`src/rtl/writeback.sv`:
```
// Final RV32I pipeline stage: load handshake, load alignment/extension,
// write-back value selection, register-file write port, error and retire tracking.
module writeback #(
   parameter int unsigned TIMEOUT_CYCLES = 255
) (
   input  logic        i_clk,
   input  logic        i_rst,
   input  logic        i_valid,
   input  logic [4:0]  i_rd,
   input  logic        i_reg_write,
   input  logic [1:0]  i_reg_write_source_op,
   input  logic        i_mem_read,
   input  logic [2:0]  i_funct3,
   input  logic [31:0] i_alu_result,
   input  logic [31:0] i_pc_plus4,
   input  logic [31:0] i_immediate,
   output logic        o_dmem_req,
   output logic [31:0] o_dmem_addr,
   input  logic        i_dmem_rvalid,
   input  logic [31:0] i_dmem_rdata,
   output logic        o_stall,
   output logic        o_reg_write_wb,
   output logic [4:0]  o_rd_waddr,
   output logic [31:0] o_rd_wdata,
   output logic        o_err,
   output logic [31:0] o_retire_count
);

   typedef enum logic {IDLE, WAIT} state_t;

   localparam logic [7:0] TMO_LAST = 8'(TIMEOUT_CYCLES - 1);

   state_t      state, state_nx;
   logic [7:0]  tmo_cnt;
   logic [4:0]  ld_rd;
   logic [2:0]  ld_funct3;
   logic [1:0]  ld_off;
   logic        ld_we;

   logic        accept;
   logic        misalign;
   logic        timeout;
   logic [31:0] sel_value;
   logic [31:0] load_value;

   assign accept  = i_valid && (state == IDLE);
   assign o_stall = (state == WAIT);

   always_comb begin
      misalign = 1'b0;
      case (i_funct3)
         3'b000, 3'b100: misalign = 1'b0;
         3'b001, 3'b101: misalign = i_alu_result[0];
         default:        misalign = (i_alu_result[1:0] != 2'b00);
      endcase
   end

   // Source op 01 on a non-load has no load data to offer; fall back to the ALU result.
   always_comb begin
      sel_value = i_alu_result;
      case (i_reg_write_source_op)
         2'b10:   sel_value = i_pc_plus4;
         2'b11:   sel_value = i_immediate;
         default: sel_value = i_alu_result;
      endcase
   end

   always_comb begin
      logic [7:0]  lane_b;
      logic [15:0] lane_h;
      lane_b     = i_dmem_rdata[8*ld_off +: 8];
      lane_h     = ld_off[1] ? i_dmem_rdata[31:16] : i_dmem_rdata[15:0];
      load_value = i_dmem_rdata;
      case (ld_funct3)
         3'b000:  load_value = {{24{lane_b[7]}}, lane_b};
         3'b001:  load_value = {{16{lane_h[15]}}, lane_h};
         3'b100:  load_value = {24'h0, lane_b};
         3'b101:  load_value = {16'h0, lane_h};
         default: load_value = i_dmem_rdata;
      endcase
   end

   always_comb begin
      state_nx = state;
      timeout  = 1'b0;
      case (state)
         IDLE: if (accept && i_mem_read && !misalign) state_nx = WAIT;
         WAIT: begin
            if (i_dmem_rvalid) begin
               state_nx = IDLE;
            end else if (tmo_cnt == TMO_LAST) begin
               state_nx = IDLE;
               timeout  = 1'b1;
            end
         end
         default: state_nx = IDLE;
      endcase
   end

   always_ff @(posedge i_clk or negedge i_rst) begin
      if (!i_rst) state <= IDLE;
      else        state <= state_nx;
   end

   always_ff @(posedge i_clk or negedge i_rst) begin
      if (!i_rst) begin
         o_dmem_req     <= 1'b0;
         o_dmem_addr    <= '0;
         o_reg_write_wb <= 1'b0;
         o_rd_waddr     <= '0;
         o_rd_wdata     <= '0;
         o_err          <= 1'b0;
         o_retire_count <= '0;
         tmo_cnt        <= '0;
         ld_rd          <= '0;
         ld_funct3      <= '0;
         ld_off         <= '0;
         ld_we          <= 1'b0;
      end else begin
         o_dmem_req     <= 1'b0;
         o_reg_write_wb <= 1'b0;
         if (accept) begin
            if (i_mem_read) begin
               if (misalign) begin
                  o_err <= 1'b1;
               end else begin
                  o_dmem_req  <= 1'b1;
                  o_dmem_addr <= {i_alu_result[31:2], 2'b00};
                  ld_rd       <= i_rd;
                  ld_funct3   <= i_funct3;
                  ld_off      <= i_alu_result[1:0];
                  ld_we       <= i_reg_write;
                  tmo_cnt     <= '0;
               end
            end else begin
               o_rd_waddr     <= i_rd;
               o_rd_wdata     <= sel_value;
               o_reg_write_wb <= i_reg_write && (i_rd != 5'd0);
               o_retire_count <= o_retire_count + 32'd1;
            end
         end else if (state == WAIT) begin
            if (i_dmem_rvalid) begin
               o_rd_waddr     <= ld_rd;
               o_rd_wdata     <= load_value;
               o_reg_write_wb <= ld_we && (ld_rd != 5'd0);
               o_retire_count <= o_retire_count + 32'd1;
            end else if (timeout) begin
               o_err <= 1'b1;
            end else begin
               tmo_cnt <= tmo_cnt + 8'd1;
            end
         end
      end
   end

endmodule

```
`config.mk`:
```
export PLATFORM = asap7
export DESIGN_NAME = writeback
export DESIGN_NICKNAME = d
export VERILOG_FILES = /design/src/rtl/writeback.sv
export SDC_FILE = /design/constraint.sdc
export NUM_CORES = 1
export LEC_CHECK = 0
export BUFFER_PORTS_ARGS = -buffer_cell BUFx2_ASAP7_75t_R
export CAP_MARGIN = 20
export CORE_ASPECT_RATIO = 0.5
export CORE_UTILIZATION = 40
export CORNER = WC
export CTS_CLUSTER_DIAMETER = 15
export DETAILED_ROUTE_END_ITERATION = 6
export PLACE_DENSITY = 0.64
export SYNTH_ARGS = -nofsm -noshare
export SYNTH_HDL_FRONTEND = slang
export SYNTH_SLANG_ARGS = --single-unit
```
`constraint.sdc`:
```
# times in ps, capacitances in fF
create_clock -name i_clk -period 461 [get_ports i_clk]
set_input_delay 69.15 -clock i_clk [delete_from_list [all_inputs] [get_ports i_clk]]
set_output_delay 69.15 -clock i_clk [all_outputs]
set_load 1 [all_outputs]
```
* Yosys cells after proc, flatten, opt, wreduce, memory -nomap -nowiden
Cells that the tools add are included.
Widths: inputs -> output; s select.
** Word-level totals
- Flip-flop bits (word level) :: 122
- Output and inout bits :: 105
** Operators by class
- $add $sub $neg :: 2
- Equality and inequality tests :: 15
- Shift operators :: 1
- Muxes and demuxes :: 42
- Bitwise gates (word level) :: 2
- Reductions and logical operators :: 20
** Operators by type and width (count)
- $mux 32 :: 8
- $pmux 32 s4 :: 1
- $pmux 32 s2 :: 1
- $mux 8 :: 6
- $add 32x1->32 const B :: 1
- $shiftx 32x6->8 :: 1
- $mux 5 :: 4
- $mux 1 :: 19
- $mux 16 :: 1
- $eq 3x3->1 const B :: 4
- $reduce_and 5->1 :: 2
- $reduce_bool 5->1 :: 2
- $add 8x1->8 const B :: 1
- $eq 8x8->1 const B :: 1
- $ne 2x2->1 const B :: 4
- $reduce_bool 2->1 :: 4
- $eq 3x1->1 const B :: 2
- $logic_not 3->1 :: 2
- $reduce_and 3->1 :: 2
- $logic_and 1x1->1 :: 5
- $eq 2x2->1 const B :: 2
- $ne 2x1->1 const B :: 2
- $pmux 1 s2 :: 2
- $reduce_or 2->1 :: 2
- 2 further kinds :: 3

* Longest topological paths before layout
Gate-level depths: netlist of run 1.
- Depth in word-level cells :: 8
- Depth in mapped cells :: 10
- Depth with buffers taken out :: 6

* Worst setup path before layout of run 1
OpenSTA, ideal clock, no wires.
- Path type :: flip-flop to flip-flop
- Start :: register o_retire_count[4]
- End :: register o_retire_count[15]
- Setup time :: 34.2 ps
- Data arrival time :: 452.8 ps
- Data required time :: 426.8 ps
- Path slack :: -26.0 ps
- Stages on the path, launching flop included :: 8
- Path buffers :: 2
- Period minus slack after synthesis :: 487.0 ps
- Cell sequence :: DFFASRHQNx1 OR3x1 OR4x1 OR5x1 BUFx6f BUFx12f OR3x1 XNOR2x2
** Between the ends
- Longest elaborated chain between the ends :: 4
- Elaborated cells on any way between the ends :: 5
- Classes of those cells :: add/sub (1); mux (4)
** Ends and longest elaborated chain
- start: declaration :: line 26 : output logic [31:0] o_retire_count
- start signal: assignment :: line 139 : o_retire_count <= o_retire_count + 32'd1;
- start signal: assignment :: line 146 : o_retire_count <= o_retire_count + 32'd1;
- $add 32x1->32 * :: line 139, 146
- $mux 32 :: line 142 : if (i_dmem_rvalid) begin
- $mux 32 :: line 141 : end else if (state == WAIT) begin
- $mux 32 * :: line 122 : if (accept) begin
Mark *: on every way between the ends. The rest lies on a longest branch, timed or not. The select of a mux whose other input is x is not followed.
A chain may end at the register's enable or synchronous reset.

* Final worst setup path of run 1
- Start :: register o_retire_count[3]
- End :: register o_retire_count[28]
Same word-level chain as after synthesis.

==> summary.txt, run 1 <==
Outcome
  • Outcome: finished, violations left
  • Failing checks: negative setup slack

Placed design
  • Final Wtd Congestion: 0.583
  • PortBufs: 246
  • Final HPWL DP: 2.32 mm
  • Dpl ws: -17.7 ps

Synth
  • Yosys warns: 1
  • Netlist cell types: 38
  • Post-synthesis sequential area ratio: 42.6%
  • Post-synth top area cell: DFFASRHQNx1
  • Netlist Area Pre-Place: 109 sq um
  • Most frequent cells after synthesis: INVx1, DFFASRHQNx1, AO21x1
  • Top_reg_cell synth: DFFASRHQNx1
  • FF+latch count, synth: 122
  • Synth top area share: 42.6%
  • Most frequent cell after synthesis: INVx1
  • Synth area leaders: DFFASRHQNx1, AO21x1, AND2x2
  • Asr flop ratio synth: 100%
  • Cells after Synth: 817
  • Syn avg cell area: 0.133 sq um

Die
  • Die H: 13.7 um
  • Die area: 346 sq um
  • Die width: 25.3 um
  • Core ar.: 264 sq um
  • I/O pin count: 249
  • Initial Utilization: 41.2%
  • Row count: 42

Detailed routing
  • M3 Routed Length: 1.41 mm
  • WL M2: 1.03 mm
  • DR pass1 iterations: 4
  • Vias per cell: 7.01
  • Initial DRC count: 183
  • Drt drc: 0
  • Top sig layer: M5
  • Via count: 9107
  • DRT antenna net count: 0
  • Routed WL: 2.96 mm
  • DR WL/cell: 2.28 um
  • Routed wl M4: 270 um

Final layout
  • Ratio of cells with drive above 1 in the final layout: 46.3%
  • Layout Nets: 1346
  • Area of the multi-input gates: 51.4 sq um
  • FF/Latch Area: 46.2 sq um
  • Area Growth Syn to Fin: 30.3%
  • Fillers: 1420
  • Post-layout util: 53.6%
  • Diodes inserted: 0

Timing
  • Final setup margin: -26.5 ps
  • Final Setup Violations: 19
  • Final Hold Fails: 0
  • Final worst path period share: 106%
  • Max-slew headroom: 26.3%
  • RSZ-0062 raised after global routing: yes
  • Fmax: 2.05 GHz
  • Max Clock Skew: 10.0 ps
  • Pins Over Slew Limit: 0
  • Actual slew at the worst max-slew pin: 236 ps
  • Tmin final: 488 ps
  • Hold WS: 6.83 ps

Power
  • PD cells: 6930 nW/um^2
  • Comb pwr share: 33.5%
  • Switching share of power: 31.6%
  • Sequential Power Share: 31.4%
  • Cell-internal power: 0.669 mW
  • P_sw: 0.310 mW
  • Clock power frac: 35.1%
  • Worst vdd rail ir drop: 0.00292 V
  • P_leak: 1510 nW

Clocking
  • Bufs on Longest Clock Path: 2
  • Clk slew on worst S/H paths: 17 ps
  • CTS buffer count: 17
  • Max H-tree Level: 4
  • CTS root buffer: BUFx8
  • Clk sink count: 122
  • Worst-Skew Late Latency: 115 ps
  • CTS tree: built

Min path
  • Worst hold path type: primary input to async pin

GRT
  • GR Util All Layers: 10.5%
  • Vias in the first global route: 8782
  • Largest net degree at the start of global routing: 53
  • First-pass GRT wire length: 4.52 mm
  • GRT overflow: 0

Worst setup path
  • CP endpoint kind: flop
  • Crit-path max FO: 8
  • Critical path's slowest cell: DFFASRHQNx1
  • CP Class: flop to flop
  • CP peak stage delay: 93 ps
  • Startpoint type of the worst setup path: flop
  • Crit path arrival time: 565 ps
  • CP required: 538 ps
  • Crit-path cells: OR3x1 > OR4x1 > OR5x1 > BUFx3 > OR5x2 > XNOR2x1
  • Critical path buffers and inverters: 1
  • CP delay by family, top: simple AND/OR/NAND/NOR gates

Job
  • Max cap viols: 0
==> repair_timing <==
| action | in CTS | in global routing |
|---|---|---|
| hold endpoints to repair | 56 | 0 |
| hold buffers | 8 | 0 |
| setup buffers | 1 | 2 |
| gates resized for setup | 0 | 7 |
| cloned | 0 | 2 |
| endpoints found under the setup margin | 11 | 18 |
| pin swaps | 1 | 17 |
==> flip-flops by register name (all words and copies together) (netlist names) <==
register and count:
ld_off 2, o_err 1, o_dmem_req 1, o_reg_write_wb 1, o_retire_count 32, o_rd_wdata 32, o_rd_waddr 5, ld_we 1
o_dmem_addr 30, ld_rd 5, o_stall 1, ld_funct3 3, tmo_cnt 8
==> layout by cell type, fill, tap and decap left out, types with 4 or more instances in the layout <==
cell	n
AND2x2	76
AND3x1	10
AO21x1	81
AO221x1	8
AO32x1	19
AOI21x1	38
AOI22x1	4
BUFx16f	16
BUFx2	288
BUFx3	11
BUFx6f	6
DFFASRHQNx1	122
INVx1	138
INVx4	4
NAND2x1	26
NOR2x1	15
OA211x2	36
OA21x2	46
OA22x2	8
OAI21x1	9
OAI22x1	4
OR2x2	25
OR3x1	25
OR4x1	9
OR4x2	5
OR5x1	5
OR5x2	8
TIEHIx1	122
XNOR2x1	10
XNOR2x2	17
==> area by class of cell <==
| cell class | count | share of cell area (%) |
|---|---|---|
| Timing Repair Buffer | 305 | 16.2 |
| Clock buffer | 23 | 4.30 |
| Sequential cell | 122 | 32.7 |
| Tap cell | 84 | 1.73 |
| Clock inverter | 9 | 0.546 |
| Multi-Input combinational cell | 491 | 36.3 |
| Inverter | 141 | 4.39 |
| Tie cell | 124 | 3.83 |
==> final timing paths <==
kind | startpoint | depth (start not counted) | endpoint | slack, ps
setup reg to reg | o_retire_count[3] | 6 | o_retire_count[28] | -27
max in group asynchronous | i_rst | 3 | o_retire_count[31] | 310
hold reg to reg | o_rd_wdata[5] | 1 | o_rd_wdata[5] | 84
setup / recovery | o_retire_count[3] | 6 | o_retire_count[28] | -27
min in group i_clk | i_funct3[2] | 3 | ld_funct3[2] | 13
hold / removal | i_rst | 2 | o_rd_wdata[28] | 7
==> layer usage <==
metal / GRT usage, % / vias up
M7: 0 / -
M6: 0 / 0
M5: 5.63 / 0
M4: 3.34 / 218
M3: 20.8 / 661
M2: 22.2 / 4863
M1: - / 3365
==> worst register-to-register path, stage by stage (launching register included) <==
cell	delay [ps]
DFFASRHQNx1	93
OR3x1	55
OR4x1	58
OR5x1	91
BUFx3	49
OR5x2	84
XNOR2x1	21
==> per-stage QoR <==
step | area (sq um) | instances | setup TNS, ps | power (mW)
floorplan | 114 | 939 | -298 | 0.529
global placement | 134 | 1254 | -83.6 | 0.636
detailed placement | 134 | 1254 | -131 | 0.639
CTS | 141 | 1295 | -180 | 0.987
global route | 142 | 1299 | -400 | 1.02
finish | 142 | 1299 | -275 | 0.980
==> power groups by stage <==
stage / sequential [mW] / combinational (mW) / clock [mW]
after floorplan: 0.308 / 0.221 / 0
after global placement: 0.311 / 0.325 / 0
after detailed placement: 0.311 / 0.327 / 0
after CTS: 0.308 / 0.330 / 0.349
after global routing: 0.311 / 0.347 / 0.359
final: 0.308 / 0.328 / 0.344
==> kinds of logic after synthesis <==
| logic type | after synthesis | share of synthesized area [%] |
|---|---|---|
| simple gates | 207 | 17.5 |
| xor+xnor | 28 | 4.27 |
| flops | 122 | 42.6 |
| buf+inv | 202 | 10.0 |
| compound gates | 256 | 25.5 |
| other cells | 2 | 0.0805 |
(Power assumes the default switching activity.)
==> run 2, diff against run 1 <==
- ABC_AREA: unset -> 1
- CAP_MARGIN: 20 -> 10
- CORE_MARGIN: unset -> 0.5
- PLACE_DENSITY: 0.64 -> 0.62
==> summary.txt, run 2 <==
Clocking
  • Clk slew on worst S/H paths: 19 ps
  • Max H-tree Level: 4
  • CTS buffer count: 17
  • Clk sink count: 122
  • CTS tree: built
  • Bufs on Longest Clock Path: 2
  • CTS root buffer: BUFx8
  • Worst-Skew Late Latency: 121 ps

Detailed routing
  • DR pass1 iterations: 6
  • Initial DRC count: 238
  • DR WL/cell: 2.22 um
  • Drt drc: 0
  • Vias per cell: 6.91
  • Routed WL: 3.35 mm
  • DRT antenna net count: 0
  • Via count: 10.4k

Timing
  • Max Clock Skew: 12.0 ps
  • Final Hold Fails: 0
  • Fmax: 2.27 GHz
  • Tmin final: 440 ps
  • TNS Setup: 0 ps
  • Final worst path period share: 95.4%
  • Final Setup Violations: 0
  • Max-slew headroom: 46.5%
  • Pins Over Slew Limit: 0
  • Hold WS: 8.77 ps
  • RSZ-0062 raised after global routing: no
  • Actual slew at the worst max-slew pin: 171 ps

Die
  • Die H: 13.6 um
  • Core ar.: 311 sq um
  • Initial Utilization: 40.6%
  • Die area: 355 sq um
  • Die width: 26.1 um
  • I/O pin count: 249
  • Row count: 46

Worst setup path
  • CP Class: flop to flop
  • CP required: 544 ps
  • CP dominant cell by count: NAND2x2
  • CP peak stage delay: 116 ps
  • Startpoint type of the worst setup path: flop
  • Crit path arrival time: 523 ps
  • Critical path's slowest cell: DFFASRHQNx1
  • Crit-path cells: AND2x4 > NAND2x2 > NAND2x2 > BUFx2 > AND2x2 > XOR2x2
  • CP endpoint kind: flop
  • Crit-path max FO: 12

Power
  • Worst vdd rail ir drop: 0.00250 V
  • P_leak: 1610 nW
  • PD cells: 6860 nW/um^2

Final layout
  • Post-route insts no fill: 1505
  • Fillers: 1735
  • Ratio of cells with drive above 1 in the final layout: 32.3%
  • Layout Nets: 1544
  • Diodes inserted: 0
  • Finished layout cell area: 161 sq um
  • Commonest non-fill, non-tap cell in the layout: BUFx2
  • Area of the multi-input gates: 68.7 sq um
  • Regs by FF count: o_rd_wdata x32, o_retire_count x32, o_dmem_addr x30
  • Post-layout util: 51.7%
  • FF/Latch Area: 46.2 sq um
  • Area Growth Syn to Fin: 27.3%
  • Most frequent cells in the layout: BUFx2, INVx1, DFFASRHQNx1, TIEHIx1, NAND2x1

Synth
  • Most frequent cells after synthesis: INVx1, DFFASRHQNx1, NAND2x1
  • FF+latch count, synth: 122
  • Asr flop ratio synth: 100%
  • Post-synth top area cell: DFFASRHQNx1
  • Yosys warns: 1
  • Netlist Area Pre-Place: 126 sq um
  • Syn avg cell area: 0.127 sq um
  • Synth top area share: 36.6%
  • Most frequent cell after synthesis: INVx1
  • Top_reg_cell synth: DFFASRHQNx1
  • Post-synthesis sequential area ratio: 36.6%
  • Cells after Synth: 994
  • Netlist cell types: 32
  • Synth area leaders: DFFASRHQNx1, NAND2x1, AO21x1

Outcome
  • Outcome: completed

GRT
  • Largest net degree at the start of global routing: 48
  • First-pass GRT wire length: 5.05 mm
  • GRT overflow: 0
  • GR Util All Layers: 11.7%
  • Vias in the first global route: 10.0k

Placed design
  • Post-placement cell area: 151 sq um
  • Final HPWL DP: 2.70 mm
  • Cells after DPL: 1438
  • PortBufs: 246
  • Final Wtd Congestion: 0.613

Job
  • Max cap viols: 0

Min path
  • Worst hold path type: primary input to flop
## run 2: per-stage QoR
stage	worst slack, ps	power, mW
after global routing	1.59	1.14
after CTS	8.76	1.11
after floorplan	49.6	0.629
after global placement	26.9	0.748
final	21.1	1.10
after detailed placement	16.3	0.752
## run 2: where the power goes
| group | switching, mW | leakage, nW | total [mW] | internal, mW |
|---|---|---|---|---|
| clock network | 0.135 | 144 | 0.351 | 0.216 |
| logic | 0.237 | 1190 | 0.432 | 0.194 |
| registers | 0.0364 | 277 | 0.321 | 0.284 |
| total | 0.409 | 1610 | 1.10 | 0.694 |
## run 2: kinds of logic after synthesis
kind of cell	synth area share (%)
and+or+nand+nor	28.6
AOI/OAI and AO/OA	22.4
buffers and inverters	9.01
DFF	36.6
xor gates and xnor gates	3.30
other	0.0692
## run 2: final timing paths
check	start	end	slack [ps]	cells past startpoint
max	o_stall	o_retire_count[5]	21	6
min	i_dmem_rdata[8]	o_rd_wdata[8]	9	4
max reg2reg	o_stall	o_retire_count[5]	21	6
min reg2reg	o_err	o_err	81	1
max in group asynchronous	i_rst	o_rd_wdata[16]	269	4
min in group asynchronous	i_rst	o_dmem_addr[31]	19	3
## run 2: layout make-up
type                    instances  area share, %
well taps                      92           1.67
repair buffers                318           14.8
multi-input cells             667           42.7
tie cells                     124           3.37
clock inverters                14           1.11
clock buffers                  18           3.42
inverters                     150           4.17
flip-flops and latches        122           28.7
## run 2: critical path, delay by kind of cell (launching register included)
| kind | cells | cell delay (ps) |
|---|---|---|
| buffers and inverters | 1 | 66 |
| XOR/XNOR | 1 | 52 |
| flip-flops | 1 | 116 |
| AND/OR/NAND/NOR | 4 | 166 |
## run 2: what timing repair did
item                                   4_1_cts  5_1_grt
hold buffers                                34        0
resized for setup                            0        4
endpoints found under the hold margin       76        0
setup buffers                                0        1
setup endpoints to repair                    0       36
## run 2: layer usage
metal | up-vias | wire length (um) | global-route usage [%]
M7 | - | 0 | 0
M3 | 766 | 1640 | 23.8
M5 | 0 | 229 | 5.11
M2 | 5491 | 1190 | 25.7
M1 | 3885 | - | -
M4 | 259 | 287 | 2.71
M6 | 0 | 0 | 0
==> run 3, diff against run 2 <==
- BUFFER_PORTS_ARGS: -buffer_cell BUFx2_ASAP7_75t_R -> unset
- CORE_UTILIZATION: 40 -> 45
- DONT_BUFFER_PORTS: unset -> 1
- PLACE_DENSITY: 0.62 -> 0.58
- clock period: 461 -> 410 ps (I/O delays scaled with it)
==> summary.txt, run 3 (same netlist as run 2, synthesis figures left out) <==
GRT
  • Largest net degree at the start of global routing: 123
  • GRT overflow: 0
  • GR Util All Layers: 13.1%
  • Vias in the first global route: 9653
  • First-pass GRT wire length: 5.11 mm

Die
  • Initial Utilization: 46.0%
  • I/O pin count: 249
  • Die area: 317 sq um
  • Row count: 43
  • Die H: 12.9 um
  • Die width: 24.7 um
  • Core ar.: 275 sq um

Timing
  • Final Setup Violations: 0
  • Hold WS: 3.09 ps
  • Final Hold Fails: 0
  • Final setup margin: 0.918 ps
  • RSZ-0062 raised after global routing: yes
  • Max Clock Skew: 10.4 ps
  • Tmin final: 409 ps
  • Final worst path period share: 99.8%
  • Max-slew headroom: 48.6%
  • Fmax: 2.44 GHz
  • Pins Over Slew Limit: 0
  • Actual slew at the worst max-slew pin: 164 ps

Final layout
  • Fillers: 1464
  • Regs by FF count: o_rd_wdata x32, o_retire_count x32, o_dmem_addr x30
  • Most frequent cells in the layout: BUFx2, INVx1, DFFASRHQNx1, TIEHIx1, NAND2x1
  • Diodes inserted: 0
  • Area Growth Syn to Fin: 25.0%
  • Commonest non-fill, non-tap cell in the layout: BUFx2
  • Post-layout util: 57.6%
  • Ratio of cells with drive above 1 in the final layout: 29.5%
  • Layout Nets: 1483

Clocking
  • Worst-Skew Late Latency: 115 ps
  • Bufs on Longest Clock Path: 2
  • Clk slew on worst S/H paths: 19 ps
  • Max H-tree Level: 4
  • CTS tree: built
  • Clk sink count: 122
  • CTS root buffer: BUFx8
  • CTS buffer count: 17

Worst setup path
  • Crit path arrival time: 487 ps
  • CP endpoint kind: flop
  • CP Class: flop to flop
  • Crit-path max FO: 7
  • CP required: 488 ps
  • Startpoint type of the worst setup path: flop

Detailed routing
  • Drt drc: 0
  • Routed WL: 3.43 mm
  • Vias per cell: 7.25
  • DR pass1 iterations: 4
  • DR WL/cell: 2.38 um
  • Via count: 10.4k
  • DRT antenna net count: 0
  • Initial DRC count: 237

Placed design
  • Final Wtd Congestion: 0.642
  • Final HPWL DP: 2.54 mm
  • Dpl ws: -0.315 ps
  • PortBufs: 0

Power
  • P_leak: 1590 nW
  • Comb pwr share: 37.0%
  • Switching share of power: 37.1%
  • P_sw: 0.447 mW
  • PD cells: 7630 nW/um^2
  • Worst vdd rail ir drop: 0.00475 V
  • Cell-internal power: 0.758 mW
  • Sequential Power Share: 29.7%
  • Tot Pwr: 1.21 mW
  • Clock power frac: 33.3%

Outcome
  • Outcome: completed

Min path
  • Worst hold path type: primary input to flop

Job
  • Max cap viols: 0
## run 3: cell types whose count changed in the layout (fill, tap and decap cells not counted), sizes merged
cell   previous run  this run
INV             162       161
NAND2           121       122
BUF             336       275
## run 3: timing repair
action	in CTS	in global routing
pin swaps	3	2
setup buffers	2	2
setup endpoints to repair	20	55
cloned	1	0
hold buffers	184	12
hold endpoints to repair	206	63
## run 3: path summary, 6_finish.rpt
kind | startpoint | slack [ps] | end | cells after the start
worst max register to register | o_stall | 0.9 | o_retire_count[28] | 7
worst min-delay path | i_alu_result[28] | 3 | o_rd_wdata[28] | 3
max in group asynchronous | i_rst | 237 | o_dmem_addr[14] | 4
min in group asynchronous | i_rst | 11 | o_retire_count[26] | 3
worst min register to register | o_retire_count[6] | 103 | o_retire_count[6] | 1
worst max-delay path | o_stall | 0.9 | o_retire_count[28] | 7
## run 3: cell type report
class                   count  area (sq um)  share of cell area (%)
repair buffers            256          20.7                    13.1
flip-flops and latches    122          46.2                    29.3
clock buffers              19          5.72                    3.62
tie cells                 124          5.42                    3.43
inverters                 150          6.75                    4.27
well taps                  86          2.51                    1.59
multi-input cells         668          69.0                    43.7
clock inverters            13          1.74                    1.10
## run 3: critical path: stages, from the launching register on
cell and delay [ps]:
DFFASRHQNx1 105, AND2x4 47, NAND2x2 25, NAND2x2 39
BUFx6f 44, AND3x1 41, NAND2x1 16, XOR2x2 49
## run 3: metal layers
metal | global-route usage (%) | routed length, um | vias up
M7 | 0 | 0 | -
M2 | 29.2 | 1190 | 5503
M3 | 25.0 | 1560 | 895
M6 | 0 | 0 | 0
M1 | - | - | 3763
M5 | 5.20 | 249 | 0
M4 | 5.21 | 424 | 266
## run 3: metrics by stage
step / std cells / TNS, ps / cell area [sq um]
after floorplan: 1116 / 0 / 132
after global placement: 1204 / 0 / 135
after detailed placement: 1204 / -0.380 / 135
after CTS: 1423 / 0 / 156
after global routing: 1438 / -94.6 / 158
final: 1438 / 0 / 158
## run 3: power by group through the flow
| stage | Clock, mW | Combinational [mW] | Sequential [mW] |
|---|---|---|---|
| 6_report | 0.402 | 0.446 | 0.358 |
| 5_1_grt | 0.418 | 0.470 | 0.361 |
| 3_3_place_gp | 0 | 0.403 | 0.362 |
| 4_1_cts | 0.405 | 0.440 | 0.358 |
| 2_1_floorplan | 0 | 0.346 | 0.361 |
| 3_5_place_dp | 0 | 0.406 | 0.362 |
